==> config.mk <==
export PLATFORM = ihp-sg13g2
export DESIGN_NAME = dds_sweep_ctrl
export DESIGN_NICKNAME = d
export VERILOG_FILES = /design/src/rtl/dds_ctrl_pkg.sv /design/src/rtl/dds_dwell_timer.sv /design/src/rtl/dds_sweep_ctrl.sv
export SDC_FILE = /design/constraint.sdc
export NUM_CORES = 1
export LEC_CHECK = 0
export BUFFER_PORTS_ARGS = -buffer_cell sg13g2_buf_2
export CAP_MARGIN = 40
export CORE_MARGIN = 20
export CORE_UTILIZATION = 55
export CTS_BUF_LIST = sg13g2_buf_16
export DETAILED_ROUTE_END_ITERATION = 8
export GPL_TIMING_DRIVEN = 0
export HOLD_SLACK_MARGIN = 0.08
export PLACE_DENSITY = 0.71
export RECOVER_POWER = 50
export REMOVE_ABC_BUFFERS = 1
export SYNTH_ARGS = -nofsm -noshare
export SYNTH_HDL_FRONTEND = slang
export SYNTH_SLANG_ARGS = --single-unit
==> constraint.sdc <==
create_clock -name Clk -period 5.2 [get_ports Clk]
set_clock_uncertainty 0.1 [all_clocks]
set_input_delay 1.04 -clock Clk [delete_from_list [all_inputs] [get_ports Clk]]
set_output_delay 1.04 -clock Clk [all_outputs]
set_load 0.01 [all_outputs]
==> src/rtl/dds_ctrl_pkg.sv <==
// Shared types and constants for the DDS sweep controller.
// Holds the sweep state encoding, mode codes and default widths.
package dds_ctrl_pkg;

    localparam int FW_W_DEF    = 32;
    localparam int PW_W_DEF    = 12;
    localparam int DWELL_W_DEF = 16;

    localparam logic [1:0] MODE_SINGLE = 2'd0;
    localparam logic [1:0] MODE_SAW    = 2'd1;
    localparam logic [1:0] MODE_TRI    = 2'd2;
    localparam logic [1:0] MODE_RSVD   = 2'd3;

    typedef enum logic [1:0] {
        ST_IDLE = 2'd0,
        ST_UP   = 2'd1,
        ST_DOWN = 2'd2
    } sweep_state_t;

endpackage

==> src/rtl/dds_dwell_timer.sv <==
// Dwell down-counter: strobes o_expire combinationally in the cycle the count is 0 while enabled.
// Reloads on i_load or on expiry; no backpressure.
module dds_dwell_timer
    import dds_ctrl_pkg::*;
#(
    parameter int W = DWELL_W_DEF
)(
    input  logic         i_clk,
    input  logic         i_rst_n,
    input  logic [W-1:0] i_load_val,
    input  logic         i_load,
    input  logic         i_en,
    output logic         o_expire
);

    logic [W-1:0] r_cnt;

    assign o_expire = i_en && !i_load && (r_cnt == '0);

    always_ff @(posedge i_clk or negedge i_rst_n) begin
        if (!i_rst_n) begin
            r_cnt <= '0;
        end else if (i_load || o_expire) begin
            r_cnt <= i_load_val;
        end else if (i_en) begin
            r_cnt <= r_cnt - W'(1);
        end
    end

endmodule

==> src/rtl/dds_sweep_ctrl.sv <==
// Linear frequency-sweep sequencer driving dds_gen Fword/Pword (single, sawtooth, triangle).
// Outputs are registered, one cycle after the triggering input; no backpressure.
module dds_sweep_ctrl
    import dds_ctrl_pkg::*;
#(
    parameter int FW_W    = FW_W_DEF,
    parameter int PW_W    = PW_W_DEF,
    parameter int DWELL_W = DWELL_W_DEF
)(
    input  logic               Clk,
    input  logic               Rst_n,
    input  logic               Cfg_Load,
    input  logic [FW_W-1:0]    Cfg_Fstart,
    input  logic [FW_W-1:0]    Cfg_Fstop,
    input  logic [FW_W-1:0]    Cfg_Fstep,
    input  logic [DWELL_W-1:0] Cfg_Dwell,
    input  logic [1:0]         Cfg_Mode,
    input  logic [PW_W-1:0]    Cfg_Pword,
    input  logic               Start,
    input  logic               Abort,
    output logic [FW_W-1:0]    Fword,
    output logic [PW_W-1:0]    Pword,
    output logic               Busy,
    output logic               Hop,
    output logic               Done,
    output logic               Cfg_Err
);

    // Widened add so a step near the top of the range clamps instead of wrapping.
    function automatic logic [FW_W-1:0] f_up_next(input logic [FW_W-1:0] cur,
                                                  input logic [FW_W-1:0] step,
                                                  input logic [FW_W-1:0] lim);
        logic [FW_W:0] sum;
        sum = {1'b0, cur} + {1'b0, step};
        return (sum > {1'b0, lim}) ? lim : sum[FW_W-1:0];
    endfunction

    function automatic logic [FW_W-1:0] f_down_next(input logic [FW_W-1:0] cur,
                                                    input logic [FW_W-1:0] step,
                                                    input logic [FW_W-1:0] lim);
        return ((cur - lim) < step) ? lim : (cur - step);
    endfunction

    sweep_state_t       r_state;
    logic [FW_W-1:0]    r_fword;
    logic [FW_W-1:0]    r_fstart;
    logic [FW_W-1:0]    r_fstop;
    logic [FW_W-1:0]    r_fstep;
    logic [DWELL_W-1:0] r_dwell;
    logic [1:0]         r_mode;
    logic [PW_W-1:0]    r_pword;
    logic               r_hop;
    logic               r_done;
    logic               r_err;

    sweep_state_t       w_state_nxt;
    logic [FW_W-1:0]    w_fword_nxt;
    logic               w_hop_nxt;
    logic               w_done_nxt;
    logic               w_err_nxt;
    logic               w_tmr_load;
    logic               w_tmr_exp;
    logic               w_busy;
    logic               w_load_ok;
    logic [FW_W-1:0]    w_fstart;
    logic [FW_W-1:0]    w_fstop;
    logic [FW_W-1:0]    w_fstep;
    logic [DWELL_W-1:0] w_dwell;
    logic               w_cfg_valid;
    logic [FW_W-1:0]    w_up_nxt;
    logic [FW_W-1:0]    w_dn_nxt;

    assign w_busy    = (r_state != ST_IDLE);
    assign w_load_ok = Cfg_Load && !w_busy;

    // A load coinciding with Start must be judged against the incoming values.
    assign w_fstart    = w_load_ok ? Cfg_Fstart : r_fstart;
    assign w_fstop     = w_load_ok ? Cfg_Fstop  : r_fstop;
    assign w_fstep     = w_load_ok ? Cfg_Fstep  : r_fstep;
    assign w_dwell     = w_load_ok ? Cfg_Dwell  : r_dwell;
    assign w_cfg_valid = (w_fstep != '0) && (w_fstart <= w_fstop);

    assign w_up_nxt = f_up_next(r_fword, r_fstep, r_fstop);
    assign w_dn_nxt = f_down_next(r_fword, r_fstep, r_fstart);

    dds_dwell_timer #(.W(DWELL_W)) u_dwell (
        .i_clk      (Clk),
        .i_rst_n    (Rst_n),
        .i_load_val (w_dwell),
        .i_load     (w_tmr_load),
        .i_en       (w_busy),
        .o_expire   (w_tmr_exp)
    );

    always_comb begin
        w_state_nxt = r_state;
        w_fword_nxt = r_fword;
        w_hop_nxt   = 1'b0;
        w_done_nxt  = 1'b0;
        w_err_nxt   = 1'b0;
        w_tmr_load  = 1'b0;
        case (r_state)
            ST_IDLE: begin
                if (Start && !Abort) begin
                    if (w_cfg_valid) begin
                        w_state_nxt = ST_UP;
                        w_fword_nxt = w_fstart;
                        w_hop_nxt   = 1'b1;
                        w_tmr_load  = 1'b1;
                    end else begin
                        w_err_nxt = 1'b1;
                    end
                end
            end
            default: begin
                w_err_nxt = Cfg_Load;
                if (Abort) begin
                    w_state_nxt = ST_IDLE;
                end else if (w_tmr_exp) begin
                    if (r_state == ST_UP) begin
                        if (r_fword != r_fstop) begin
                            w_fword_nxt = w_up_nxt;
                            w_hop_nxt   = 1'b1;
                        end else begin
                            case (r_mode)
                                MODE_SAW: begin
                                    w_fword_nxt = r_fstart;
                                    w_hop_nxt   = 1'b1;
                                end
                                MODE_TRI: begin
                                    w_state_nxt = ST_DOWN;
                                    w_fword_nxt = w_dn_nxt;
                                    w_hop_nxt   = (w_dn_nxt != r_fword);
                                end
                                MODE_SINGLE, MODE_RSVD: begin
                                    w_state_nxt = ST_IDLE;
                                    w_done_nxt  = 1'b1;
                                end
                            endcase
                        end
                    end else begin
                        // Reaching the floor turns around and takes the up step in the same cycle.
                        if (r_fword != r_fstart) begin
                            w_fword_nxt = w_dn_nxt;
                            w_hop_nxt   = (w_dn_nxt != r_fword);
                        end else begin
                            w_state_nxt = ST_UP;
                            w_fword_nxt = w_up_nxt;
                            w_hop_nxt   = (w_up_nxt != r_fword);
                        end
                    end
                end
            end
        endcase
    end

    always_ff @(posedge Clk or negedge Rst_n) begin
        if (!Rst_n) begin
            r_state  <= ST_IDLE;
            r_fword  <= '0;
            r_fstart <= '0;
            r_fstop  <= '0;
            r_fstep  <= '0;
            r_dwell  <= '0;
            r_mode   <= '0;
            r_pword  <= '0;
            r_hop    <= 1'b0;
            r_done   <= 1'b0;
            r_err    <= 1'b0;
        end else begin
            r_state <= w_state_nxt;
            r_fword <= w_fword_nxt;
            r_hop   <= w_hop_nxt;
            r_done  <= w_done_nxt;
            r_err   <= w_err_nxt;
            if (w_load_ok) begin
                r_fstart <= Cfg_Fstart;
                r_fstop  <= Cfg_Fstop;
                r_fstep  <= Cfg_Fstep;
                r_dwell  <= Cfg_Dwell;
                r_mode   <= Cfg_Mode;
                r_pword  <= Cfg_Pword;
            end
        end
    end

    assign Fword   = r_fword;
    assign Pword   = r_pword;
    assign Busy    = w_busy;
    assign Hop     = r_hop;
    assign Done    = r_done;
    assign Cfg_Err = r_err;

endmodule

==> results of run 1 <==
## final timing paths
path | end | slack, ns
max | Hop | 0.03
min | u_dwell.r_cnt[3] | 0.20
max reg2reg | Fword[20] | 0.06
min reg2reg | u_dwell.r_cnt[3] | 0.20
max in group asynchronous | Done | 2.63
min in group asynchronous | r_fstop[23] | 1.29
## routing by layer
layer,GRT usage,share of wire,vias up
Metal4,0.0339,0.14,164
Metal5,0.00963,0.024,-
Metal2,0.368,0.39,10894
Metal1,-,-,10694
Metal3,0.274,0.45,1975
## per-stage QoR
stage	std cells	hold slack [ns]	setup TNS [ns]	cell area [µm²]	setup slack [ns]
detailed placement	3026	0.193	-48.86	36600	-1.09
global route	3169	0.219	-1.08	39900	-0.0903
finish	3169	0.200	0	39900	0.0310
global placement	2767	0.183	-403.21	34800	-5.77
floorplan	2589	0.172	-43.27	33100	-1.00
CTS	3107	0.199	0	39200	0.00558
## cells by family (layout without fill, tap and decap cells)
| group | after synthesis | count (layout) | share of synthesized area |
|---|---|---|---|
| mux | 140 | 140 | 0.0697 |
| simple gates | 1192 | 1192 | 0.289 |
| compound gates | 704 | 704 | 0.199 |
| buf+inv | 535 | 735 | 0.116 |
| flops | 179 | 179 | 0.240 |
| xor+xnor | 219 | 219 | 0.0871 |
## worst reg2reg max path, stage by stage (launching register included)
cell and delay [ns]:
dfrbpq_1 0.17, buf_1 0.22, buf_2 0.22, inv_1 0.19, nor4_1 0.23, a21oi_2 0.18, nand3_1 0.10, buf_2 0.15
a21oi_2 0.14, a221oi_1 0.23, nand2_2 0.17, xnor2_1 0.13, nor4_1 0.16, nand4_1 0.15, or3_2 0.28, or4_1 0.32
a22oi_1 0.20, buf_4 0.18, buf_8 0.10, mux2_1 0.18, a221oi_1 0.29, and4_1 0.22, a221oi_1 0.12, or3_2 0.25
buf_8 0.11, buf_4 0.12, mux2_1 0.15
## area by class of cell
type	instances	area (µm²)
Timing Repair Buffer	518	4310
Clock buffer	49	2220
Fill cell	3572	25300
Sequential cell	179	8770
Multi-Input combinational cell	2255	23700
Clock inverter	13	70.8
Inverter	155	851
## timing repair
action	4_1_cts	5_1_grt
resized for setup	38	40
pin swaps	20	39
hold buffers	0	0
endpoints found under the setup margin	50	46
setup buffers	20	62
## state kept, by name (all words and copies together) (netlist names)
name,cells
r_fstart,32
u_dwell.r_cnt,16
r_mode,2
r_fstep,32
r_state,2
r_dwell,16
Pword,12
Done,1
Hop,1
Cfg_Err,1
r_fstop,32
Fword,32
## placed cells by master (no fill, tap or decap), types with 121 or more instances in the layout
cell / synthesis / routed
buf_1: 272 / 305
o21ai_1: 276 / 276
nand2_1: 264 / 261
nor2_1: 256 / 254
buf_2: 61 / 196
a21oi_1: 197 / 194
dfrbpq_1: 179 / 178
inv_1: 152 / 164
xnor2_1: 151 / 151
mux2_1: 138 / 138
nand2b_1: 122 / 121
==> impl_metrics.csv, run 1 <==
group,metric,value,unit
cells_and_area,antennaDiodeCount,0,
die,initial_core_util,0.560,
setup_path,worstPathBufferInverterCount,8,
global_route,antenna_found_initial,0,
die,pin_count,179,
setup_path,critPathMostFrequentCell,"buf_1",
outcome,violations,"fanout limit",
clocking,cts.sinks,179,
synth,netlist_instances,2969,
synth,synth_ff_type,"dfrbpq_1",
route,first_pass_iters,5,
route,avgViaCountPerCell,7.49,
sta,finalCritPeriodShare,0.994,
placement,dp_hpwl,96900,µm
die,taps,0,
die,die_x,298,µm
route,first_iter_violations,2502,
clocking,root_buffer,"buf_16",
clocking,cts_buffers,49,
synth,synth_warnings,1,
synth,synth_top_cell_area_share,0.240,
cells_and_area,drive_above_1_share,0.0947,
sta,report.final.slew_viol_count,0,
setup_path,path_delay_family,"simple AND/OR/NAND/NOR gates",
sta,rsz0062_at_grt,"yes",
sta,setup_viol,0,
sta,maxSlewHeadroom,0.701,
synth,ys_top_cells_by_area,"dfrbpq_1 (24%), mux2_1 (6.9%), o21ai_1 (6.9%), xnor2_1 (6.0%), buf_1 (5.4%)",
global_route,grt_pass1_vias,21821,
route,wl_metal4,16800,µm
setup_path,r2r_start,"Fword[3]",
synth,synth_top_area_cell,"dfrbpq_1",
route,wl,118000,µm
setup_path,worstPathArrival,5.23,ns
worst_hold_path,worstHoldStart,"u_dwell.r_cnt[3]",
global_route,grtUsageTotal,0.169,
sta,hold_viol,0,
sta,period_minus_slack,5.17,ns
die,dieHeight,298,µm
clocking,path_clk_slew,0.02,ns
placement,portBuffers,178,
global_route,grt_pass1_wl,168000,µm
setup_path,slowest_delay,0.25,ns
global_route,grt_max_degree,17,
global_route,grt_overflow,0,
worst_hold_path,hold_path.class,"reg -> reg",
setup_path,crit_cells,25,
setup_path,cp-startpoint,"Cfg_Load",
clocking,htreeDepth,5,
synth,ys_seq_area_frac,0.240,
route,post_drt_wl_per_cell,37.3,µm
die,dieArea,0.0886,mm²
synth,ys_types,36,
setup_path,start_kind,"input port",
cells_and_area,syn2layout_area_growth,9.25,%
setup_path,slowest_stage,"nor4_2",
outcome,status,"complete, but fails checks",
sta,fmax,0.193,GHz
sta,drv_fanout,1,
setup_path,path_class,"in -> reg",
worst_hold_path,min_path_cells,2,
route,wl_metal2,45800,µm
route,drtAntennaViolNets,0,
run,max-cap-violations,0,
cells_and_area,nNetsFinal,3289,
die,rows,67,
synth,yosys_register_bits,179,
cells_and_area,utilization,0.612,
synth,synth.avg_cell_area,12.3,µm²
setup_path,r2r_cells,26,
synth,synthTopCellsByCount,"o21ai_1 (276), buf_1 (272), nand2_1 (264)",
sta,worst-slew-pin-transition,0.749,ns
die,core_area,0.0652,mm²
synth,synth_area,0.0365,mm²
setup_path,endpoint_kind,"flip-flop",
placement,place.gp.congestion,0.619,
route,num_vias,23727,
route,route.detailed.drc,0,
setup_path,critPathMaxFanout,8,
clocking,insertion_delay,0.32,ns
setup_path,required,5.26,ns
synth,synth.most_common_cell,"o21ai_1",
clocking,cts_tree,"done",
route,wl_metal3,52900,µm
clocking,clk_path_buf_depth,3,
Power of run 1 is not shown: default switching activity piles up to over one toggle a cycle in this logic, so the estimate is an artifact.
==> run 2: changes to the inputs <==
--- a/config.mk
+++ b/config.mk
@@ -18,4 +18,5 @@
 export REMOVE_ABC_BUFFERS = 1
 export SYNTH_ARGS = -nofsm -noshare
 export SYNTH_HDL_FRONTEND = slang
+export SYNTH_HIERARCHICAL = 1
 export SYNTH_SLANG_ARGS = --single-unit
==> impl_metrics.csv, run 2 <==
group,metric,value,unit
worst_hold_path,min_to,"Pword[6]",
route,first_pass_iters,5,
placement,place.gp.congestion,0.641,
route,num_vias,23473,
route,wl,115000,µm
route,route.detailed.drc,0,
cells_and_area,antennaDiodeCount,0,
clocking,clk_path_buf_depth,3,
worst_hold_path,worstHoldStart,"Pword[6]",
route,post_drt_wl_per_cell,37.1,µm
clocking,path_clk_slew,0.02,ns
sta,finalCritPeriodShare,0.967,
global_route,antenna_found_initial,0,
route,wl_metal2,46800,µm
run,max-cap-violations,0,
route,wl_metal4,15300,µm
setup_path,slowest_stage,"a221oi_1",
cells_and_area,fillerInstances,3641,
sta,report.final.slew_viol_count,0,
placement,place_inst,2986,
sta,hold_viol,0,
die,core_area,0.0655,mm²
sta,maxSlewHeadroom,0.742,
die,pin_count,179,
setup_path,r2r_cells,30,
setup_path,reg2reg_slack,0.18,ns
synth,synth_top_area_cell,"dfrbpq_1",
clocking,htreeDepth,5,
setup_path,slowest_delay,0.44,ns
clocking,cts_tree,"done",
setup_path,start_kind,"input port",
cells_and_area,instances_no_fill,3107,
setup_path,r2r_end,"Fword[18]",
sta,period_minus_slack,5.03,ns
sta,worst-slew-pin-transition,0.647,ns
setup_path,path_class,"in -> reg",
clocking,cts_buffers,49,
sta,setup_viol,0,
route,avgViaCountPerCell,7.55,
synth,synth_warnings,4,
setup_path,cp-startpoint,"Cfg_Load",
setup_path,critPathMaxFanout,8,
outcome,status,"complete, but fails checks",
sta,fmax,0.199,GHz
global_route,grt_pass1_vias,21731,
route,wl_metal3,51600,µm
cells_and_area,drive_above_1_share,0.112,
setup_path,critPathMostFrequentCell,"o21ai_1",
die,dieHeight,299,µm
die,die_x,299,µm
cells_and_area,utilization,0.605,
cells_and_area,mostFrequentLayoutCell,"buf_1",
cells_and_area,layout_common_cells,"buf_1 (271), o21ai_1 (259), nand2_1 (240), nor2_1 (234), buf_2 (211)",
global_route,grt_pass1_wl,165000,µm
route,drtAntennaViolNets,0,
synth,synth_area,0.0370,mm²
global_route,grtUsageTotal,0.163,
global_route,grt_max_degree,17,
cells_and_area,nNetsFinal,3227,
setup_path,worstPathArrival,5.10,ns
synth,ys_types,43,
die,dieArea,0.0895,mm²
global_route,grt_overflow,0,
synth,synth_ff_type,"dfrbpq_1",
clocking,insertion_delay,0.32,ns
die,initial_core_util,0.564,
worst_hold_path,min_path_cells,1,
worst_hold_path,hold_path.class,"reg -> reg",
die,taps,0,
synth,ys_seq_area_frac,0.237,
synth,synth.avg_cell_area,12.7,µm²
placement,dp_hpwl,93800,µm
placement,portBuffers,178,
sta,drv_fanout,1,
route,first_iter_violations,2538,
outcome,violations,"fanout limit",
clocking,root_buffer,"buf_16",
synth,synthTopCellsByCount,"o21ai_1 (259), nand2_1 (240), nor2_1 (237)",
setup_path,required,5.27,ns
synth,synth.most_common_cell,"o21ai_1",
cells_and_area,syn2layout_area_growth,7.24,%
synth,netlist_instances,2920,
synth,yosys_register_bits,179,
synth,ys_top_cells_by_area,"dfrbpq_1 (24%), o21ai_1 (6.4%), mux2_1 (5.9%), xnor2_1 (5.5%), nand2_1 (4.7%)",
clocking,cts.sinks,179,
setup_path,endpoint_kind,"flip-flop",
die,rows,67,
setup_path,r2r_start,"Fword[6]",
synth,synth_top_cell_area_share,0.237,
[run 2: worst max-delay path by stage]
stage                end  depth (start not counted)  slack [ns]
2_1_floorplan   Fword[3]                         22       -4.85
3_3_place_gp    Fword[3]                         20      -12.22
3_5_place_dp    Fword[3]                         38       -2.37
4_1_cts         Fword[3]                         36       0.006
5_1_grt         Fword[3]                         37       -0.02
6_report       Fword[20]                         28        0.17
[run 2: layout make-up]
class	count	area, µm²	area share
Multi-Input combinational cell	2223	23500	0.594
Sequential cell	179	8770	0.221
Timing Repair Buffer	502	4250	0.107
Clock buffer	49	2220	0.0561
Inverter	141	782	0.0197
Clock inverter	13	70.8	0.00179
[run 2: cell families after synthesis]
kind of cell           count (synthesis)  share of synthesized area
XOR/XNOR                             219                     0.0860
AND/OR/NAND/NOR                     1191                      0.296
flip-flops                           179                      0.237
buffers and inverters                518                      0.127
AO/OA/AOI/OAI                        692                      0.194
multiplexers                         121                     0.0595
[run 2: repair_timing]
action	4_1_cts	5_1_grt
setup buffers	18	43
hold buffers	0	0
pin swaps	11	23
resized for setup	42	42
endpoints found under the setup margin	53	33
endpoints found under the hold margin	0	0
[run 2: through the flow]
stage | hold WS (ns) | setup WS (ns) | setup TNS [ns] | cell area (µm²)
after floorplan | 0.202 | -4.85 | -394.42 | 33000
final | 0.215 | 0.171 | 0 | 39600
after detailed placement | 0.209 | -2.37 | -81.01 | 36600
after global routing | 0.223 | -0.0193 | -0.0562 | 39600
after CTS | 0.217 | 0.00569 | 0 | 39100
after global placement | 0.209 | -12.22 | -1269.39 | 34600
[run 2: per-layer routing]
layer / track usage / part of all wire / up-vias
Metal5: 0.00417 / 0.014 / -
Metal4: 0.0303 / 0.13 / 140
Metal3: 0.264 / 0.45 / 1861
Metal2: 0.365 / 0.41 / 10906
Metal1: - / - / 10566
[run 2: worst max-delay path, delay by kind of cell]
kind | cells | cell delay [ns]
AOI/OAI and AO/OA | 13 | 2.17
buffers and inverters | 10 | 1.29
and+or+nand+nor | 5 | 0.57
Power of run 2 is left out for the same reason.
==> run 3: changes to the inputs <==
--- a/config.mk
+++ b/config.mk
@@ -5,6 +5,7 @@
 export SDC_FILE = /design/constraint.sdc
 export NUM_CORES = 1
 export LEC_CHECK = 0
+export ABC_AREA = 1
 export BUFFER_PORTS_ARGS = -buffer_cell sg13g2_buf_2
 export CAP_MARGIN = 40
 export CORE_MARGIN = 20
@@ -13,7 +14,7 @@
 export DETAILED_ROUTE_END_ITERATION = 8
 export GPL_TIMING_DRIVEN = 0
 export HOLD_SLACK_MARGIN = 0.08
-export PLACE_DENSITY = 0.71
+export PLACE_DENSITY = 0.72
 export RECOVER_POWER = 50
 export REMOVE_ABC_BUFFERS = 1
 export SYNTH_ARGS = -nofsm -noshare
==> impl_metrics.csv, run 3 <==
group,metric,value,unit
outcome,status,"complete, but fails checks",
outcome,violations,"fanout limit",
cells_and_area,layout_common_cells,"nand2_1 (436), nor2_1 (363), inv_1 (336), nand2_2 (236), buf_1 (194)",
synth,ys_top_cells_by_area,"dfrbpq_1 (27%), nand2_1 (10%), nor2_1 (8.2%), nand2_2 (7.8%), inv_1 (5.5%)",
die,initial_core_util,0.559,
global_route,antenna_found_initial,0,
setup_path,critPathMaxFanout,8,
cells_and_area,mostFrequentLayoutCell,"nand2_1",
sta,maxSlewHeadroom,0.767,
worst_hold_path,min_path_cells,2,
setup_path,critPathMostFrequentCell,"nand2_2",
synth,synthTopCellsByCount,"nand2_1 (441), nor2_1 (365), inv_1 (323)",
setup_path,endpoint_kind,"flip-flop",
die,dieHeight,282,µm
sta,hold_viol,0,
sta,period_minus_slack,4.99,ns
synth,synth.most_common_cell,"nand2_1",
clocking,htreeDepth,5,
synth,synth_compound_gate_area_share,0.131,
route,post_drt_wl_per_cell,31.5,µm
global_route,metal4_usage,0.0223,
synth,ys_seq_area_frac,0.273,
global_route,grt_pass1_wl,138000,µm
route,avgViaCountPerCell,6.62,
clocking,cts.sinks,179,
sta,fmax,0.200,GHz
clocking,insertion_delay,0.30,ns
die,dieArea,0.0794,mm²
placement,place_inst,2938,
clocking,root_buffer,"buf_16",
synth,yosys_register_bits,179,
synth,synth_ff_type,"dfrbpq_1",
cells_and_area,drive_above_1_share,0.189,
route,wl,95400,µm
sta,report.final.slew_viol_count,0,
cells_and_area,syn2layout_area_growth,11.2,%
cells_and_area,instances_no_fill,3025,
route,num_vias,20040,
synth,synth_comb_area_leader,"simple AND/OR/NAND/NOR gates",
route,route.detailed.drc,0,
setup_path,path_delay_family,"simple AND/OR/NAND/NOR gates",
setup_path,r2r_end,"Hop",
clocking,path_clk_slew,0.02,ns
synth,ys_types,39,
setup_path,slowest_delay,0.30,ns
clocking,clk_path_buf_depth,3,
setup_path,required,5.28,ns
synth,synth_top_area_cell,"dfrbpq_1",
sta,finalCritPeriodShare,0.960,
global_route,grt_overflow,0,
global_route,use_metal3,0.245,
placement,portBuffers,178,
setup_path,slowest_stage,"dfrbpq_1",
synth,synth_area,0.0321,mm²
die,rows,63,
synth,yosys.area_share.simple,0.390,
synth,synth_warnings,4,
cells_and_area,fillerInstances,3243,
sta,setup_viol,0,
cells_and_area,antennaDiodeCount,0,
die,die_x,282,µm
setup_path,worstPathArrival,5.07,ns
run,max-cap-violations,0,
global_route,use_metal2,0.358,
sta,drv_fanout,1,
cells_and_area,utilization,0.622,
sta,tns,0,ns
worst_hold_path,hold_path.class,"reg -> reg",
worst_hold_path,min_to,"r_mode[1]",
clocking,cts_tree,"done",
sta,worst-slew-pin-transition,0.585,ns
route,first_pass_iters,5,
setup_path,reg2reg_slack,0.21,ns
setup_path,r2r_start,"Fword[4]",
clocking,cts_buffers,49,
die,core_area,0.0575,mm²
cells_and_area,nNetsFinal,3145,
cells_and_area,multi_input_area,0.0194,mm²
setup_path,r2r_cells,45,
synth,synthMuxAreaShare,0.0192,
placement,place.gp.congestion,0.559,
global_route,grt_max_degree,17,
synth,synth_top_cell_area_share,0.273,
route,drtAntennaViolNets,0,
global_route,grt_pass1_vias,18629,
setup_path,crit_cells,45,
global_route,top_usage_layer,"Metal2",
die,pin_count,179,
die,taps,0,
setup_path,start_kind,"flip-flop",
global_route,grtUsageTotal,0.153,
synth,synth.avg_cell_area,11.7,µm²
cells_and_area,seq_area,0.00878,mm²
setup_path,path_class,"reg -> reg",
synth,synthXorXnorAreaFrac,0.0623,
worst_hold_path,worstHoldStart,"r_mode[1]",
placement,dp_hpwl,77400,µm
synth,netlist_instances,2754,
setup_path,worstPathBufferInverterCount,7,
route,first_iter_violations,1862,
==> run 3: worst max path at each step <==
stage / start / to / slack, ns
after global routing: Fword[2] / Hop / -0.01
after detailed placement: Cfg_Load / Fword[0] / -1.03
final: Fword[4] / Hop / 0.21
after floorplan: r_state[1] / Fword[0] / -2.81
after global placement: r_state[1] / Fword[0] / -9.28
after CTS: Fword[1] / Hop / 0.01
==> run 3: worst reg2reg max path, delay by kind of cell, from the launching register on <==
| kind | cells | stage delay, ns |
|---|---|---|
| XOR/XNOR | 2 | 0.29 |
| buffers and inverters | 7 | 0.88 |
| flip-flops | 1 | 0.30 |
| AND/OR/NAND/NOR | 34 | 3.10 |
| AO/OA/AOI/OAI | 2 | 0.20 |
==> run 3: cell families (layout without fill, tap and decap cells) <==
| logic type | count (synthesis) | after routing |
|---|---|---|
| simple gates | 1466 | 1466 |
| flops | 179 | 179 |
| buf+inv | 517 | 788 |
| mux | 34 | 34 |
| compound gates | 420 | 420 |
| xor+xnor | 138 | 138 |
==> run 3: timing repair <==
action / CTS / global route
gates resized for setup: 33 / 48
hold buffers: 0 / 0
setup buffers: 4 / 25
setup endpoints to repair: 33 / 26
pin swaps: 4 / 12
==> run 3: cell type report <==
type,instances,share of cell area
multi-input cells,2058,0.543
repair buffers,371,0.0899
clock inverters,13,0.00198
flip-flops and latches,179,0.245
inverters,355,0.0571
clock buffers,49,0.0621
==> run 3: metrics by stage <==
step	setup WS (ns)	hold WS (ns)	cell area (µm²)
final	0.208	0.204	35800
after global routing	-0.0103	0.220	35800
after CTS	0.0133	0.203	35400
after detailed placement	-1.03	0.188	33000
after global placement	-9.28	0.184	31800
after floorplan	-2.81	0.171	30200
==> run 3: routing by layer <==
layer / wire length, µm / vias to the layer above
Metal1: - / 9438
Metal3: 42400 / 1383
Metal5: 590 / -
Metal4: 11600 / 62
Metal2: 40800 / 9157
Power of run 3 is left out for the same reason.
